--- src/rtl/led_sequencer_if.sv ---
// Control and LED-drive bundle for led_sequencer.
// The master drives mode/run; the slave returns the LED pattern and strobes.
interface led_sequencer_if #(
    parameter int N_LEDS = 4
);
    logic [1:0]        mode;
    logic              run;
    logic [N_LEDS-1:0] led;
    logic              step;
    logic              wrap;

    modport master (
        output mode,
        output run,
        input  led,
        input  step,
        input  wrap
    );

    modport slave (
        input  mode,
        input  run,
        output led,
        output step,
        output wrap
    );
endinterface

--- src/rtl/led_sequencer.sv ---
// LED pattern sequencer: prescaled step tick advancing rotate/bounce/count
// patterns, with registered step and wrap strobes.
module led_sequencer #(
    parameter int N_LEDS    = 4,
    parameter int LOG2DELAY = 16
) (
    input logic            clk,
    input logic            rst,
    led_sequencer_if.slave bus
);
    localparam int PW = $clog2(N_LEDS);

    typedef enum logic [1:0] {
        M_UP     = 2'b00,
        M_DOWN   = 2'b01,
        M_BOUNCE = 2'b10,
        M_BIN    = 2'b11
    } mode_t;

    localparam logic [PW-1:0]        LAST    = PW'(N_LEDS - 1);
    localparam logic [PW-1:0]        POS_ONE = PW'(1);
    localparam logic [N_LEDS-1:0]    HOT0    = N_LEDS'(1);
    localparam logic [N_LEDS-1:0]    CNT_ONE = N_LEDS'(1);
    localparam logic [LOG2DELAY-1:0] PRE_ONE = LOG2DELAY'(1);

    logic [LOG2DELAY-1:0] pre_q, pre_d;
    logic [PW-1:0]        pos_q, pos_d;
    logic                 dir_q, dir_d;
    logic [N_LEDS-1:0]    cnt_q, cnt_d;
    mode_t                amode_q, amode_d;
    logic [N_LEDS-1:0]    led_q, led_d;
    logic                 step_q, step_d;
    logic                 wrap_q, wrap_d;

    mode_t                req;
    logic                 tick;
    logic [PW-1:0]        nxt;

    assign req  = mode_t'(bus.mode);
    assign tick = bus.run && (pre_q == '1);

    always_comb begin
        pre_d   = bus.run ? pre_q + PRE_ONE : pre_q;
        pos_d   = pos_q;
        dir_d   = dir_q;
        cnt_d   = cnt_q;
        amode_d = amode_q;
        led_d   = led_q;
        step_d  = 1'b0;
        wrap_d  = 1'b0;
        nxt     = '0;
        if (tick) begin
            step_d = 1'b1;
            if (req != amode_q) begin
                // A new mode restarts its pattern; no advance on this tick.
                amode_d = req;
                pos_d   = '0;
                dir_d   = 1'b0;
                cnt_d   = '0;
                led_d   = (req == M_BIN) ? '0 : HOT0;
            end else begin
                unique case (amode_q)
                    M_UP: begin
                        pos_d  = (pos_q == LAST) ? '0 : pos_q + POS_ONE;
                        wrap_d = (pos_q == LAST);
                        led_d  = HOT0 << pos_d;
                    end
                    M_DOWN: begin
                        pos_d  = (pos_q == '0) ? LAST : pos_q - POS_ONE;
                        wrap_d = (pos_q == '0);
                        led_d  = HOT0 << pos_d;
                    end
                    M_BOUNCE: begin
                        nxt   = dir_q ? pos_q - POS_ONE : pos_q + POS_ONE;
                        pos_d = nxt;
                        if (nxt == LAST) begin
                            dir_d = 1'b1;
                        end
                        if (nxt == '0) begin
                            dir_d  = 1'b0;
                            wrap_d = 1'b1;
                        end
                        led_d = HOT0 << nxt;
                    end
                    M_BIN: begin
                        cnt_d  = cnt_q + CNT_ONE;
                        wrap_d = (cnt_q == '1);
                        led_d  = cnt_d;
                    end
                endcase
            end
        end
    end

    always_ff @(posedge clk or posedge rst) begin
        if (rst) begin
            pre_q   <= '0;
            pos_q   <= '0;
            dir_q   <= 1'b0;
            cnt_q   <= '0;
            amode_q <= M_UP;
            led_q   <= HOT0;
            step_q  <= 1'b0;
            wrap_q  <= 1'b0;
        end else begin
            pre_q   <= pre_d;
            pos_q   <= pos_d;
            dir_q   <= dir_d;
            cnt_q   <= cnt_d;
            amode_q <= amode_d;
            led_q   <= led_d;
            step_q  <= step_d;
            wrap_q  <= wrap_d;
        end
    end

    assign bus.led  = led_q;
    assign bus.step = step_q;
    assign bus.wrap = wrap_q;
endmodule

--- src/flat_wrapper.sv ---
// flat-port wrapper written by rule: the top's interface ports become plain ports
module led_sequencer_flat 
#(
    parameter int N_LEDS    = 4,
    parameter int LOG2DELAY = 16
)
  (clk, rst, bus_mode, bus_run, bus_led, bus_step, bus_wrap);
  led_sequencer_if #(.N_LEDS(N_LEDS)) bus_i ();
  input logic clk;
  input logic rst;
  input wire logic [$bits(bus_i.mode)-1:0] bus_mode;
  input wire logic [$bits(bus_i.run)-1:0] bus_run;
  output wire logic [$bits(bus_i.led)-1:0] bus_led;
  output wire logic [$bits(bus_i.step)-1:0] bus_step;
  output wire logic [$bits(bus_i.wrap)-1:0] bus_wrap;
  assign bus_i.mode = bus_mode;
  assign bus_i.run = bus_run;
  assign bus_led = bus_i.led;
  assign bus_step = bus_i.step;
  assign bus_wrap = bus_i.wrap;
  led_sequencer #(.N_LEDS(N_LEDS), .LOG2DELAY(LOG2DELAY)) u_core (.clk(clk), .rst(rst), .bus(bus_i));
endmodule
--- config.mk ---
export PLATFORM = ihp-sg13g2
export DESIGN_NAME = led_sequencer_flat
export DESIGN_NICKNAME = d
export VERILOG_FILES = /design/src/rtl/led_sequencer_if.sv /design/src/rtl/led_sequencer.sv /design/src/flat_wrapper.sv
export SDC_FILE = /design/constraint.sdc
export NUM_CORES = 1
export LEC_CHECK = 0
export BUFFER_PORTS_ARGS = -buffer_cell sg13g2_buf_2
export CORE_MARGIN = 22
export CORE_UTILIZATION = 50
export DETAILED_ROUTE_END_ITERATION = 8
export HOLD_SLACK_MARGIN = 0.03
export PLACE_DENSITY = 0.75
export SETUP_SLACK_MARGIN = 0.02
export SYNTH_ARGS = -nofsm -noshare
export SYNTH_HDL_FRONTEND = slang
export SYNTH_SLANG_ARGS = --single-unit
--- constraint.sdc ---
create_clock -name clk -period 1.45 [get_ports clk]
set_clock_uncertainty 0.05 [all_clocks]
set_input_delay 0.145 -clock clk [delete_from_list [all_inputs] [get_ports clk]]
set_output_delay 0.145 -clock clk [all_outputs]
set_load 0.01 [all_outputs]
# [Yosys cells after proc, flatten, opt, wreduce, memory -nomap -nowiden]
# Cells that the tools add are included.
[classes] addsub=4 n_eq_ne=9 shift=3 mux=19 reduce_logical=12
[op_table] op="$add A16 B1 Y16 const B" count=1
[op_table] op="$eq A16 B16 Y1 const B" count=1
[op_table] op="$pmux W4 S4" count=1
[op_table] op="$mux W4" count=3
[op_table] op="$shl A1 B2 Y4 const A" count=3
[op_table] op="$eq A2 B2 Y1 const B" count=5
[op_table] op="$mux W1" count=9
[op_table] op="$mux W2" count=4
[op_table] op="$logic_not A2 Y1" count=3
[op_table] op="$pmux W2 S3" count=1
[op_table] op="$reduce_and A2 Y1" count=3
[op_table] op="$add A4 B1 Y4 const B" count=1
[op_table] op="$eq A4 B4 Y1 const B" count=1
[op_table] op="$pmux W1 S4" count=1
[op_table] op="$reduce_bool A2 Y1" count=2
[op_table] op="$reduce_bool A4 Y1" count=1
[op_table] op="$reduce_and A3 Y1" count=1
[op_table] op="$reduce_bool A3 Y1" count=1
[op_table] op="$add A2 B1 Y2 const B" count=1
[op_table] op="$eq A2 B1 Y1 const B" count=1
[op_table] op="$ne A2 B2 Y1" count=1
[op_table] op="$sub A2 B1 Y2 const B" count=1
[op_table] op="$logic_and A1 B1 Y1" count=1
[totals] reg_bits=31 inputBits=5 out_inout_bits=6 elab_cells=55

# [Logic depth before layout (Yosys ltp)]
[logic_depth] depth_word=7 depth_mapped=6 mapped_depth_nobuf=6

# [Least setup slack after synthesis]
# No wires, ideal clock.
[synth_path] path_type="register to register" startpoint="reg u_core.pre_q[0]" endpoint="reg u_core.pos_q[0]" setup_time_ps=117 arrival_ps=1110 required_ps=1283 slack_ps=174 stages_incl_launch_ff=7 path_buffers=1 synth_period_minus_slack_ps=1276 path_cell_list="dfrbpq_1 -> nand4_1 -> nor4_2 -> nand2_2 -> buf_4 -> nor4_2 -> a21o_1"
[synth_via] elab_chain_len=3
[synth_rtl] item="start, declared" line_no="led_sequencer.sv:26" source="logic [LOG2DELAY-1:0] pre_q, pre_d;"
[synth_rtl] item="start signal, assigned" line_no="led_sequencer.sv:106" source="pre_q <= pre_d;"
[synth_rtl] item="$eq A16 B16 Y1" line_no="led_sequencer.sv:40" source="assign tick = bus.run && (pre_q == '1);"
[synth_rtl] item="$logic_and A1 B1 Y1" line_no="led_sequencer.sv:40"
[synth_rtl] item="$reduce_and A2 Y1 (no source line)"
[synth_rtl] item="end signal, assigned" line_no="led_sequencer.sv:107" source="pos_q <= pos_d;"
[synth_rtl] item="end, declared" line_no="led_sequencer.sv:27" source="logic [PW-1:0] pos_q, pos_d;"
# Every way passes these cells.
# A chain may end at the register's enable or synchronous reset.

# [Worst setup path after layout]
[layout_path] startpoint="reg u_core.pre_q[0]" endpoint="reg u_core.cnt_q[0]"
[layout_via] elab_chain_len=3
[layout_rtl] item="$eq A16 B16 Y1" line_no="led_sequencer.sv:40"
[layout_rtl] item="$logic_and A1 B1 Y1" line_no="led_sequencer.sv:40"
[layout_rtl] item="$reduce_and A2 Y1 (no source line)"
[layout_rtl] item="end signal, assigned" line_no="led_sequencer.sv:109" source="cnt_q <= cnt_d;"
[layout_rtl] item="end, declared" line_no="led_sequencer.sv:29" source="logic [N_LEDS-1:0] cnt_q, cnt_d;"
# Every way passes these cells.

==> results by stage <==
GRT:
- The via count of the first global-routing pass is 1217.
- For this run, the total global-route usage over all layers was measured as 4.555%.
- The largest net degree at the start of global routing is 9.
- The first-pass GRT wire length is 6955 µm.
- After global routing the overflow that remains totals 0.
- The number of antenna violations at the first check in global routing is 0.

Yosys:
- In this run the biggest area consumer among cell types represents 53.28% of the synthesized area.
- Dividing the synthesized area by the synthesized cell count gives 17.82 µm².
- The number of warnings issued by yosys is 1.
- Sorting the synthesized cells by how often they occur yields 31 x sg13g2_dfrbpq_1, 17 x sg13g2_nand2_1, 12 x sg13g2_xnor2_1.
- Of the synthesized area, sequential elements account for 53.28%.
- The cell count after synthesis came out at 160.
- The cell area that synthesis handed to floorplanning was 2850 µm².
- Synthesis produced a netlist with a net count of 165.
- In this run, synthesis produced a sequential element count of 31.
- Sorting the synthesized cells by area gives the leading types as sg13g2_dfrbpq_1 53%, sg13g2_xnor2_1 6.1%, sg13g2_xor2_1 4.6%.
- The number of different library cells in the post-synthesis netlist is 30.
- The library cell with the largest summed area after synthesis is sg13g2_dfrbpq_1.
- The most used standard cell by instance count after synthesis is sg13g2_dfrbpq_1.
- The leading register cell type out of synthesis is sg13g2_dfrbpq_1.

Pwr:
- The total power per unit cell area is 594.4 nW/µm².
- The worst IR drop on VDD is 5.281 mV.
- The overall power consumption is 1.845 mW.
- For this design the static power due to leakage is 157.5 nW.

Drt:
- The post-route antenna net violation count is 0.
- The per-cell routed wire length is 22.69 µm.
- The detail-routed via count per cell is 6.154.
- The initial DRC count is 70.
- The wire length after detailed routing is 4265 µm.
- The number of detailed-routing iterations run before antenna repair is 4.
- The total via count in the routed design is 1157.
- For this run, design rule violations remaining after detail routing come to 0.

Critical path:
- The master of the slowest instance on the critical path is sg13g2_dfrbpq_1.
- In this run the worst path has a maximum fanout of 7.
- The endpoint of the worst register-to-register path is u_core.cnt_q[0]$_DFFE_PP0P_.
- The cell family contributing the most delay on the critical path is simple AND/OR/NAND/NOR gates.
- The worst-case reg-to-reg path depth is 6.
- The delay of the slowest critical-path stage is 0.22 ns.
- The startpoint identified for the worst register-to-register timing path is u_core.pre_q[0]$_DFFE_PP0P_.
- The critical path depth is 6.
- The critical path ends at u_core.cnt_q[0]$_DFFE_PP0P_.
- Tracing the worst setup path back leads to its startpoint at u_core.pre_q[0]$_DFFE_PP0P_.
- The type of the worst setup path is reg2reg.
- The sort of element at the start of the critical path is a flip-flop.
- STA classifies the critical path endpoint as a flip-flop.
- Walking the worst path, the cells encountered are nand4_1 -> nor4_2 -> nand2_2 -> buf_1 -> nor3_1 -> a21o_1.
- Together, buffers and inverters on the worst path number 1.
- The critical path data required time is 1.51 ns.
- The worst endpoint data arrival time is 1.35 ns.
- Across all register-to-register paths, the minimum setup slack is 0.16 ns.

Clock network:
- The cell sitting at the root of the clock tree is a sg13g2_buf_4.
- The total CTS buffers is 9.
- Clock tree synthesis found a total of 31 sinks.
- At the later pin of the worst-skew pair, clock insertion delay measures 0.22 ns.
- The CTS tree is built.
- The clock input transition at the sequential cells of the worst setup and hold paths is 0.03 ns.
- The longest clock path from root to sink contains 2 buffers.
- The maximum level of the CTS H-tree is 3.
- Once the clock tree was built, the setup fixing pass inserted 0 buffers.

Timing:
- The final hold slack is 0.07772 ns.
- The total setup violations reported at the end of the flow is 0.
- The number of max-fanout violations in the final report is 0.
- The clock period could shrink to 1.291 ns.
- At the pin with the least slew margin, the transition time is 0.3069 ns.
- The max-slew violation count is 0.
- Setup repair after global routing left no endpoint under its margin.
- The fraction of the cycle the final worst path needs is 89.02%.
- Setup total negative slack on the finished layout was measured at 0 ns.
- The headroom to the max-slew limit is 87.76%.
- The maximum clock rate is 774.8 MHz.
- The final hold violation count was 0.

Placement:
- In this run the tool buffered the top-level ports with 10 buffer cells.
- Once placement finished, the instance area stood at 2952 µm².
- The post-detailed-placement half-perimeter wirelength is 3157 µm.
- The last weighted congestion value of the routability-driven placer is 0.4702.

Die:
- For this floorplan the total number of well-tap instances is 0.
- 11 I/O pins were placed.
- The floorplan has 19 rows.
- The width of the chip is 119.5 µm.
- The die boundary height is 119.5 µm.
- The effective utilization at floorplan is 52.67%.
- The core region is 5412 µm².
- The total die area is 14280 µm².

Final layout:
- The share of post-route cells with drive strength above 1 is 13.30%.
- The final non-filler cell area is 3104 µm².
- The final net count is 194.
- The antenna diode count is 0.
- The area growth from synthesis to layout is 8.912%.

Outcome:
- The run finished with clean final reports.

Job:
- Across the run, the number of max-cap violations was 0.

Min path:
- The worst hold path belongs to the class in2reg.
-- registers in the layout, summed over array words and instances, names as in the netlist --
signal and flops:
u_core.amode_q 2, u_core.bus.led 4, u_core.bus.step 1, u_core.bus.wrap 1, u_core.cnt_q 4, u_core.dir_q 1, u_core.pos_q 2, u_core.pre_q 16
-- logic make-up after synthesis --
| kind of cell | synth area share [%] |
|---|---|
| simple gates | 21.07 |
| flops | 53.28 |
| compound gates | 8.967 |
| xor+xnor | 10.69 |
| buf+inv | 4.711 |
| mux | 1.273 |
-- worst min path at each step --
stage                                       startpoint  slack (ns)  cells after the start                           end
after floorplan                                bus_run        0.17                      1   u_core.pre_q[0]$_DFFE_PP0P_
after global placement    u_core.pre_q[15]$_DFFE_PP0P_        0.22                      1  u_core.pre_q[15]$_DFFE_PP0P_
after detailed placement  u_core.pre_q[13]$_DFFE_PP0P_        0.23                      1  u_core.pre_q[13]$_DFFE_PP0P_
after CTS                                      bus_run        0.04                      2   u_core.pre_q[0]$_DFFE_PP0P_
after global routing                           bus_run        0.06                      3   u_core.pre_q[1]$_DFFE_PP0P_
final                                          bus_run        0.08                      3   u_core.pre_q[1]$_DFFE_PP0P_
-- placed cells by master (no fill, tap or decap), drive strengths merged, types with 6 or more instances in the layout --
master,instances
xnor2,12
o21ai,11
nand2,19
a21oi,6
xor2,9
nor2,12
dfrbpq,31
inv,12
a22oi,7
buf,30
nor2b,8
-- worst min-delay path, stage by stage --
cell            delay, ns
sg13g2_buf_2         0.07
sg13g2_nand2_1       0.04
sg13g2_xnor2_1       0.05
-- through the flow --
stage | utilization [%] | std cells | setup WS, ns
after detailed placement | 54.54 | 177 | 0.1854
after global routing | 57.36 | 188 | 0.06494
after CTS | 57.06 | 187 | 0.1720
after floorplan | - | 160 | 0.1739
after global placement | 54.54 | 177 | 0.1976
final | 57.36 | 188 | 0.1593
-- routing by layer --
metal	track usage, %	vias up	routed length [µm]
Metal1	-	614	-
Metal2	11.47	526	2353
Metal3	7.282	17	1854
Metal4	0	0	56
Metal5	0	-	0
-- cell type report --
| type | count | area (µm²) |
|---|---|---|
| Inverter | 11 | 65.32 |
| Timing Repair Buffer | 22 | 186.9 |
| Clock buffer | 9 | 130.6 |
| Clock inverter | 1 | 5.443 |
| Multi-Input combinational cell | 114 | 1198 |
| Sequential cell | 31 | 1519 |
| Fill cell | 298 | 2308 |
-- report_power, final --
group / switching (mW) / total [mW] / internal, mW
Clock: 0.190 / 0.418 / 0.228
Combinational: 0.0596 / 0.115 / 0.0553
Sequential: 0.0475 / 1.31 / 1.26
-- repair_timing --
item	CTS	global route
gates resized for setup	0	0
hold buffers	0	1
endpoints found under the hold margin	0	1
Note: power is estimated with default switching activity, not from simulation.
